## config.mk

```make
export PLATFORM = asap7
export DESIGN_NAME = dmem_port_arbiter
export DESIGN_NICKNAME = d
export VERILOG_FILES = /design/src/rtl/dmem_port_arbiter.sv
export SDC_FILE = /design/constraint.sdc
export NUM_CORES = 1
export LEC_CHECK = 0
export BUFFER_PORTS_ARGS = -buffer_cell BUFx2_ASAP7_75t_R
export CORE_MARGIN = 1.5
export CORE_UTILIZATION = 30
export CORNER = WC
export DETAILED_ROUTE_END_ITERATION = 8
export HOLD_SLACK_MARGIN = 12.0
export PLACE_DENSITY = 0.56
export SLEW_MARGIN = 0
export SYNTH_ARGS = -nofsm -noshare
export SYNTH_HDL_FRONTEND = slang
export SYNTH_SLANG_ARGS = --single-unit
```

## constraint.sdc

```tcl
# times in ps, capacitances in fF
create_clock -name clk -period 440 [get_ports clk]
set_input_delay 22 -clock clk [delete_from_list [all_inputs] [get_ports clk]]
set_output_delay 22 -clock clk [all_outputs]
set_load 1 [all_outputs]
```

## src/rtl/dmem_port_arbiter.sv

```systemverilog
// Shares one data-memory port between the CPU datapath (priority) and a debug reader.
// A starvation counter steals one CPU cycle so a pending debug read always completes.
module dmem_port_arbiter #(
   parameter int AW       = 10,
   parameter int MAX_WAIT = 8
) (
   input  logic          clk,
   input  logic          rst,
   input  logic          cpu_en_i,
   input  logic          cpu_we_i,
   input  logic [AW-1:0] cpu_addr_i,
   input  logic [31:0]   cpu_wdata_i,
   output logic [31:0]   cpu_rdata_o,
   output logic          cpu_stall_o,
   input  logic          dbg_req_i,
   input  logic [AW-1:0] dbg_addr_i,
   output logic [31:0]   dbg_rdata_o,
   output logic          dbg_ack_o,
   output logic [15:0]   dbg_cnt_o,
   output logic          mem_we_o,
   output logic [AW-1:0] mem_addr_o,
   output logic [31:0]   mem_wdata_o,
   input  logic [31:0]   mem_rdata_i
);

   localparam int WW = $clog2(MAX_WAIT + 1);

   typedef enum logic [1:0] {IDLE, FORCE, ACK} state_t;

   state_t        state_q, state_d;
   logic [WW-1:0] wait_q, wait_d;
   logic [31:0]   rdata_q, rdata_d;
   logic [15:0]   cnt_q, cnt_d;
   logic          dbg_own;

   // Debug owns the port on a free IDLE cycle or during the stolen FORCE cycle.
   assign dbg_own     = ((state_q == IDLE) && dbg_req_i && !cpu_en_i) || (state_q == FORCE);
   assign mem_addr_o  = dbg_own ? dbg_addr_i : cpu_addr_i;
   assign mem_we_o    = !dbg_own && cpu_en_i && cpu_we_i;
   assign mem_wdata_o = cpu_wdata_i;
   assign cpu_rdata_o = mem_rdata_i;
   assign cpu_stall_o = (state_q == FORCE);
   assign dbg_ack_o   = (state_q == ACK);
   assign dbg_rdata_o = rdata_q;
   assign dbg_cnt_o   = cnt_q;

   always_comb begin
      state_d = state_q;
      wait_d  = wait_q;
      rdata_d = rdata_q;
      cnt_d   = cnt_q;
      case (state_q)
         IDLE: begin
            if (dbg_req_i) begin
               if (!cpu_en_i) begin
                  rdata_d = mem_rdata_i;
                  state_d = ACK;
               end else begin
                  wait_d = wait_q + 1'b1;
                  if (wait_d == WW'(MAX_WAIT)) state_d = FORCE;
               end
            end else begin
               wait_d = '0;
            end
         end
         FORCE: begin
            rdata_d = mem_rdata_i;
            state_d = ACK;
         end
         ACK: begin
            cnt_d   = cnt_q + 16'd1;
            wait_d  = '0;
            state_d = IDLE;
         end
         default: state_d = IDLE;
      endcase
   end

   always_ff @(posedge clk or posedge rst) begin
      if (rst) begin
         state_q <= IDLE;
         wait_q  <= '0;
         rdata_q <= '0;
         cnt_q   <= '0;
      end else begin
         state_q <= state_d;
         wait_q  <= wait_d;
         rdata_q <= rdata_d;
         cnt_q   <= cnt_d;
      end
   end

endmodule

```

==> results of run 1 <==
==> path summary, 6_finish.rpt <==
kind	start	end	slack, ps	depth (start not counted)
hold / removal	mem_rdata_i[15]	dbg_rdata_o[15]	18	4
hold reg to reg	wait_q[0]	wait_q[0]	93	1
max in group asynchronous	rst	dbg_rdata_o[5]	357	3
min in group asynchronous	rst	dbg_rdata_o[15]	18	3
setup reg to reg	state_q[1]	dbg_cnt_o[10]	20	5
setup / recovery	state_q[1]	dbg_cnt_o[10]	20	5
==> metal layers <==
layer	GRT usage, %	vias to the layer above	part of all wire, %
M3	11.6	230	45
M5	2.46	12	7.1
M6	0.278	0	0.35
M1	-	1377	-
M2	12.1	1855	38
M4	3.00	120	9.9
M7	0	-	0
==> metrics by stage <==
stage	setup WS [ps]	power, W	std cells
floorplan	44.5	0.000205	387
global placement	48.4	0.000239	555
detailed placement	43.6	0.000239	555
CTS	1.56	0.000303	636
global route	8.47	0.000314	640
finish	20.4	0.000300	640
==> logic make-up after synthesis <==
group	count (synthesis)
other cells	1
flops	54
xor+xnor	16
buf+inv	136
simple gates	43
compound gates	84
==> flip-flops by register name, indices dropped and copies added, names as in the netlist <==
signal,cells
dbg_cnt_o,16
dbg_rdata_o,32
state_q,2
wait_q,4
==> final cells by class <==
| type | count | area [um2] |
|---|---|---|
| tap | 88 | 2.57 |
| clock buffer | 6 | 0.685 |
| fill | 748 | 81.7 |
| tie | 54 | 2.36 |
| inverter | 56 | 2.49 |
| timing repair buffer | 239 | 17.9 |
| sequential | 54 | 20.5 |
| multi-input combinational | 143 | 14.9 |
==> power breakdown <==
group	leakage, nW	internal [W]	switching (W)
Combinational	481	0.0000665	0.0000518
Sequential	128	0.000116	0.00000938
Clock	11.6	0.0000222	0.0000332
Total	620	0.000205	0.0000943
==> layout by cell type, fill, tap and decap left out, types with 2 or more instances in the layout <==
cell         count
AOI21x1          4
BUFx4            6
DFFASRHQNx1     54
AND3x1          13
XNOR2x2         12
BUFx3            2
XNOR2x1          4
OA211x2          2
NAND2x1          2
TIEHIx1         54
OR5x1            3
INVx1           54
OR2x2            2
OR3x1            7
BUFx2          231
AND2x2           3
BUFx6f           3
OA21x2          32
AO21x1          43
OR4x1            9
==> timing repair <==
action,4_1_cts,5_1_grt
resized for setup,5,7
hold buffers,70,0
hold endpoints to repair,91,0
cloned,0,1
setup endpoints to repair,10,10
setup buffers,5,3
==> worst min-delay path, cell delays in order <==
cell and delay (ps):
BUFx2 23, BUFx2 27, BUFx2 27, OA21x2 34
==> out/results.ini, run 1 <==
[yosys]
yosysMostFrequentCell = BUFx2
yosysTopAreaCell = DFFASRHQNx1
synth_xor_xnor_area_share_pct = 6.02
synth_flop_cell = DFFASRHQNx1
synth.avg_cell_area_um2 = 0.131
netlist_top_cells_count = BUFx2 (79), INVx1 (56), DFFASRHQNx1 (54)
synth.area.top_cells = DFFASRHQNx1 (47%), BUFx2 (13%), AO21x1 (8.8%)
synthAdderAreaFrac_pct = 0
ys_async_sr_fraction_pct = 100
synth_compound_area_share_pct = 18.6
synth-seq-area-share_pct = 46.9
synth_simple_gate_area_share_pct = 9.33
synthDistinctLibCells = 23
synth_comb_area_leader = buffers and inverters
yosysWarnings = 1
ys_ff_latch = 54
synth_top_area_share_pct = 46.9
syn_inst = 334
mappedNetlistArea_um2 = 43.6

[worst_setup_path]
cpPeakStageDelay_ps = 110
critical_path_buf_inv_count = 2
path_cells = BUFx3 -> BUFx2 -> OR5x1 -> OR5x1 -> XNOR2x1
cp_data_arrival_time_ps = 477
critPathKind = reg -> reg
startpoint_type = register
cp_common_cell = OR5x1
endpoint_kind = register
cp_data_required_time_ps = 497
critPathTopFamily = simple AND/OR/NAND/NOR gates
cp_slowest_cell = DFFASRHQNx1
cp_max_fo = 7

[layout]
area_growth_pct = 40.6
utilization_pct = 42.9
fin_nets = 642
drive_gt1_share_pct = 54.3
finalInstanceArea_um2 = 61.3
diodes = 0

[sta]
clock_skew_ps = 4.83
min_period_ps = 420
slew_viol_final = 0
setup_violations = 0
whs_ps = 18.3
max_freq_mhz = 2380
slew_headroom_pct = 21.8
final.setup.tns_ps = 0
hold_violations = 0
timing.final.crit_share_pct = 95.4
rsz0062_at_grt = no
worstMarginPinSlew_ps = 250

[placed_design]
post_dp_cell_area_um2 = 54.5
place.gp.congestion = 0.536
place_hpwl_um = 856
port_buffers = 149

[grt]
grt_max_degree = 55
grt_pass1_vias = 3596
grt_pass1_wl_mm = 1.78
grt_overflow = 0
grt_usage_pct = 5.98

[power]
powerDensity_nw_per_um2 = 4890
irDropWorstVdd_uv = 1530
p_leak_nw = 620

[drt]
drt_iter0_markers = 35
wl_mm = 1.13
vias = 3594
via_per_inst = 5.62
ant_nets = 0
avgRoutedWirePerCell_um = 1.76
drc = 0
dr_wl_m3_um = 506
m4WireLength_um = 112
drt_pass1_iterations = 3
m2_length_um = 425

[run]
cap_violations = 0

[clocking]
numCtsBuffers = 5
clk_pin_slew_ps = 42
clock_latency_ps = 85
clkSinkCount = 54
ctsRootBufferMaster = BUFx4
cts_tree = done
clock_path_buffers = 2
htree_num_levels = 2

[die]
ioPinCount = 214
fp.dieW_um = 15.1
core_area_um2 = 143
die_y_um = 15.1
die_area_um2 = 227
start_util_pct = 30.5
std_cell_rows = 44

[run_status]
outcome = completed

[min_path]
hp-class = in -> reg

Power figures use the tool's default switching activity.
==> run 2, diff against run 1 <==
- CELL_PAD_IN_SITES_DETAIL_PLACEMENT: not set -> 0
- CELL_PAD_IN_SITES_GLOBAL_PLACEMENT: not set -> 1
- PLACE_DENSITY: 0.56 -> 0.74
==> out/results.ini, run 2 (synthesis results as in run 1) <==
[drt]
via_per_inst = 5.69  ; was 5.62
avgRoutedWirePerCell_um = 1.84  ; was 1.76 um
ant_nets = 0  ; unchanged
drt_iter0_markers = 88  ; was 35
wl_mm = 1.18  ; was 1.13 mm
drc = 0  ; unchanged
drt_pass1_iterations = 6  ; was 3
vias = 3640  ; was 3594

[layout]
finalInstanceArea_um2 = 61.4  ; was 61.3 um2
area_growth_pct = 40.9  ; was 40.6%
fin_nets = 640  ; was 642
largest_reg_flops = 32  ; unchanged
utilization_pct = 42.9  ; about the same
drive_gt1_share_pct = 54.3  ; unchanged
diodes = 0  ; unchanged
final_cell_mix = BUFx2 (232), INVx1 (54), DFFASRHQNx1 (54), TIEHIx1 (54), AO21x1 (43)  ; was BUFx2 (231), INVx1 (54), DFFASRHQNx1 (54), TIEHIx1 (54), AO21x1 (43)
fin_cells = 640  ; unchanged
layout_commonest_cell = BUFx2  ; unchanged

[clocking]
clock_path_buffers = 2  ; unchanged
numCtsBuffers = 5  ; unchanged
clock_latency_ps = 85  ; about the same
ctsRootBufferMaster = BUFx4  ; unchanged
clk_pin_slew_ps = 44  ; was 42 ps
htree_num_levels = 2  ; unchanged
clkSinkCount = 54  ; unchanged
cts_tree = done  ; unchanged

[die]
fp.dieW_um = 15.1  ; unchanged
std_cell_rows = 44  ; unchanged
die_area_um2 = 227  ; unchanged
start_util_pct = 30.5  ; unchanged
die_y_um = 15.1  ; unchanged
ioPinCount = 214  ; unchanged
core_area_um2 = 143  ; unchanged

[worst_setup_path]
reg2regPathDepth = 4  ; was 5
critical_path_buf_inv_count = 2  ; unchanged
r2r_setup_slack_ps = 39  ; was 20 ps
cp_data_arrival_time_ps = 403  ; was 477 ps
cp_data_required_time_ps = 418  ; was 497 ps
path_cells = BUFx4f -> AND3x1 -> AO21x1 -> BUFx2  ; was BUFx3 -> BUFx2 -> OR5x1 -> OR5x1 -> XNOR2x1
cp_max_fo = 33  ; was 7
critPathTopFamily = flip-flops  ; was simple AND/OR/NAND/NOR gates
startpoint_type = register  ; unchanged
cpPeakStageDelay_ps = 121  ; was 110 ps
r2r_start = state_q[1]  ; unchanged
cp_slowest_cell = DFFASRHQNx1  ; unchanged
r2r-end = dbg_cnt_o[10]  ; unchanged
critPathKind = reg -> out  ; was reg -> reg
endpoint_kind = output port  ; was register

[power]
p_leak_nw = 620  ; about the same
irDropWorstVdd_uv = 1780  ; was 1530 uV
powerDensity_nw_per_um2 = 5060  ; was 4890 nW/um2
fin_total_pwr_w = 0.000311  ; was 0.000300 W

[sta]
slew_viol_final = 0  ; unchanged
worstMarginPinSlew_ps = 253  ; was 250 ps
clock_skew_ps = 6.01  ; was 4.83 ps
min_period_ps = 425  ; was 420 ps
slew_headroom_pct = 21.1  ; was 21.8%
hold_violations = 0  ; unchanged
final.setup.tns_ps = 0  ; unchanged
rsz0062_at_grt = no  ; unchanged
max_freq_mhz = 2350  ; was 2380 MHz
timing.final.crit_share_pct = 96.6  ; was 95.4%
setup_violations = 0  ; unchanged

[placed_design]
place_hpwl_um = 881  ; was 856 um
port_buffers = 149  ; unchanged
dp_cells = 555  ; unchanged
place.gp.congestion = 0.536  ; about the same
post_dp_cell_area_um2 = 54.4  ; was 54.5 um2

[grt]
grt_pass1_vias = 3543  ; was 3596
grt_pass1_wl_mm = 1.78  ; about the same
grt_overflow = 0  ; unchanged
grt_usage_pct = 6.02  ; was 5.98%
grt_max_degree = 55  ; unchanged

[min_path]
hold_depth = 4  ; unchanged
worstHoldStart = mem_rdata_i[2]  ; was mem_rdata_i[15]
hp-class = in -> reg  ; unchanged
hold_end = dbg_rdata_o[2]  ; was dbg_rdata_o[15]

[run_status]
outcome = completed  ; unchanged

[run]
cap_violations = 0  ; unchanged

-- run 2: repair_timing --
item,in CTS,in global routing
setup endpoints to repair,10,10
resized for setup,13,2
pin swaps,0,3
hold buffers,69,0
setup buffers,0,5
cloned,0,3
endpoints found under the hold margin,90,0
-- run 2: report_power, final --
group / internal, W / switching [W]
clock: 0.0000313 / 0.0000344
combinational: 0.0000665 / 0.0000522
sequential: 0.000116 / 0.00000954
-- run 2: worst max-delay path by stage --
stage          slack [ps]         start            end  cells after the start
6_report               15    state_q[1]  mem_addr_o[0]                      4
3_5_place_dp           50  dbg_cnt_o[1]  dbg_cnt_o[10]                      4
3_3_place_gp           58  dbg_cnt_o[1]  dbg_cnt_o[10]                      4
4_1_cts               0.9    state_q[1]  mem_addr_o[1]                      4
2_1_floorplan          44  dbg_cnt_o[4]  dbg_cnt_o[10]                      4
5_1_grt                 1    state_q[0]  mem_addr_o[3]                      6
-- run 2: cell type report --
| cell class | instances | area [um2] |
|---|---|---|
| Fill cell | 732 | 81.6 |
| Sequential cell | 54 | 20.5 |
| Timing Repair Buffer | 237 | 17.7 |
| Multi-Input combinational cell | 143 | 14.9 |
| Tap cell | 88 | 2.57 |
| Inverter | 56 | 2.49 |
| Tie cell | 54 | 2.36 |
| Clock buffer | 8 | 0.962 |
-- run 2: through the flow --
stage	setup WS (ps)	hold WS (ps)
after floorplan	44.5	26.8
after global placement	57.6	44.0
after detailed placement	50.4	44.0
after CTS	0.857	15.5
after global routing	1.02	13.2
final	15.1	17.7
-- run 2: per-layer routing --
metal / GRT usage [%] / wire [um] / up-vias
M1: - / - / 1375
M2: 11.6 / 408 / 1876
M3: 11.3 / 512 / 257
M4: 4.35 / 170 / 120
M5: 2.39 / 84 / 12
M6: 0.250 / 2 / 0
M7: 0 / 0 / -
-- run 2: worst min-delay path: stages --
cell and delay (ps):
BUFx2 23, BUFx2 27, BUFx2 27, OA21x2 34
==> run 3, diff against run 2 <==
- BUFFER_PORTS_ARGS: -buffer_cell BUFx2_ASAP7_75t_R -> not set
- DONT_BUFFER_PORTS: not set -> 1
- PLACE_DENSITY: 0.74 -> 0.69
- clock period: 440 -> 390 ps (I/O delays scaled with it)
==> out/results.ini, run 3 (synthesis results as in run 1) <==
[clocking]
ctsRootBufferMaster = BUFx4  ; unchanged
htree_num_levels = 2  ; unchanged
clock_path_buffers = 2  ; unchanged
cts_tree = done  ; unchanged
clock_latency_ps = 90  ; was 85 ps
numCtsBuffers = 5  ; unchanged
clkSinkCount = 54  ; unchanged
clk_pin_slew_ps = 47  ; was 44 ps

[drt]
drc = 0  ; unchanged
dr_wl_m3_um = 532  ; was 512 um
ant_nets = 0  ; unchanged
m4WireLength_um = 169  ; was 170 um
via_per_inst = 6.05  ; was 5.69
vias = 3497  ; was 3640
wl_mm = 1.14  ; was 1.18 mm
drt_pass1_iterations = 4  ; was 6
avgRoutedWirePerCell_um = 1.98  ; was 1.84 um
m2_length_um = 398  ; was 408 um
drt_iter0_markers = 67  ; was 88

[placed_design]
place_hpwl_um = 719  ; was 881 um
port_buffers = 0  ; was 149
post-place-ws_ps = 13.5  ; was 50.4 ps
post_dp_cell_area_um2 = 44.1  ; was 54.4 um2
place.gp.congestion = 0.547  ; was 0.536

[run]
cap_violations = 0  ; unchanged

[sta]
setup_violations = 0  ; unchanged
worstMarginPinSlew_ps = 117  ; was 253 ps
hold_violations = 0  ; unchanged
final.setup.tns_ps = 0  ; unchanged
slew_viol_final = 0  ; unchanged
slew_headroom_pct = 63.4  ; was 21.1%
clock_skew_ps = 7.16  ; was 6.01 ps
setup_slack_ps = 1.54  ; was 15.1 ps
rsz0062_at_grt = yes  ; was no
min_period_ps = 388
max_freq_mhz = 2570
timing.final.crit_share_pct = 99.6
whs_ps = 23.8  ; was 17.7 ps

[die]
start_util_pct = 30.5  ; unchanged
fp.dieW_um = 15.1  ; unchanged
ioPinCount = 214  ; unchanged
std_cell_rows = 44  ; unchanged
die_y_um = 15.1  ; unchanged
die_area_um2 = 227  ; unchanged
core_area_um2 = 143  ; unchanged

[worst_setup_path]
cpPeakStageDelay_ps = 102  ; was 121 ps
path_cells = INVx2 -> AO21x2 -> NAND2x2 -> BUFx2 -> OA21x2 -> BUFx2  ; was BUFx4f -> AND3x1 -> AO21x1 -> BUFx2
cp_data_arrival_time_ps = 451  ; was 403 ps
critPathTopFamily = buffers and inverters  ; was flip-flops
startpoint_type = register  ; unchanged
endpoint_kind = register  ; was output port
critical_path_buf_inv_count = 3  ; was 2
cp_slowest_cell = DFFASRHQNx1  ; unchanged
critPathKind = reg -> reg  ; was reg -> out
cp_common_cell = BUFx2
cp_data_required_time_ps = 452  ; was 418 ps
cp_max_fo = 19  ; was 33

[layout]
multiInputGateArea_um2 = 14.9  ; unchanged
diodes = 0  ; unchanged
drive_gt1_share_pct = 48.6  ; was 54.3%
layout_commonest_cell = BUFx2  ; unchanged
regArea_um2 = 20.5  ; unchanged
largest_reg_flops = 32  ; unchanged
area_growth_pct = 30.7  ; was 40.9%
fillCellCount = 673  ; was 732
final_cell_mix = BUFx2 (167), INVx1 (54), DFFASRHQNx1 (54), TIEHIx1 (54), AO21x1 (43)  ; was BUFx2 (232), INVx1 (54), DFFASRHQNx1 (54), TIEHIx1 (54), AO21x1 (43)
finalInstanceArea_um2 = 57.0  ; was 61.4 um2
fin_nets = 578  ; was 640

[power]
p_leak_nw = 554  ; was 620 nW
fin_total_pwr_w = 0.000327  ; was 0.000311 W
powerDensity_nw_per_um2 = 5740  ; was 5060 nW/um2
irDropWorstVdd_uv = 1640  ; was 1780 uV

[min_path]
hp-class = in -> reg  ; unchanged

[grt]
grt_max_degree = 55  ; unchanged
grt_usage_pct = 5.85  ; was 6.02%
grt_pass1_wl_mm = 1.66  ; was 1.78 mm
grt_pass1_vias = 3140  ; was 3543
grt_overflow = 0  ; unchanged

[run_status]
outcome = completed  ; unchanged

run 3: changes by cell type in the layout (fill, tap and decap cells not counted), sizes merged:
cell  before  now
INV       56   59
BUF      245  180
run 3: per-stage QoR:
stage	utilization, %	cells
CTS	37.6	534
global placement	30.8	413
finish	39.8	578
floorplan	-	387
global route	39.8	578
detailed placement	30.8	413
run 3: worst paths after layout:
kind,startpoint,end,slack [ps],depth (start not counted)
max,state_q[0],dbg_rdata_o[12],2,6
max reg2reg,state_q[0],dbg_rdata_o[12],2,6
min in group asynchronous,rst,dbg_cnt_o[14],27,5
min,dbg_req_i,dbg_rdata_o[25],24,4
max in group asynchronous,rst,dbg_rdata_o[27],314,5
min reg2reg,wait_q[3],wait_q[3],112,2
run 3: tightest hold or removal path, stage by stage:
cell     delay (ps)
AO21x2           38
NAND2x2          18
BUFx6f           30
OA21x2           37
run 3: layout make-up:
| class | instances | area share [%] |
|---|---|---|
| flip-flops and latches | 54 | 35.9 |
| multi-input cells | 143 | 26.1 |
| repair buffers | 175 | 23.5 |
| well taps | 88 | 4.50 |
| inverters | 56 | 4.37 |
| tie cells | 54 | 4.14 |
| clock buffers | 5 | 0.895 |
| clock inverters | 3 | 0.537 |
run 3: what timing repair did:
action,4_1_cts,5_1_grt
pin swaps,0,3
setup endpoints to repair,11,14
hold endpoints to repair,91,31
cloned,4,0
hold buffers,102,40
setup buffers,7,4
run 3: per-layer routing:
layer,track usage [%],part of all wire (%)
M7,0,0
M6,0.278,0.26
M5,1.22,3.5
M4,3.95,15
M3,11.7,47
M2,11.5,35
run 3: where the power goes:
group          total (W)  internal, W  switching (W)
registers       0.000140     0.000131     0.00000901
logic           0.000119    0.0000630      0.0000553
clock network  0.0000679    0.0000224      0.0000455
total           0.000327     0.000217       0.000110
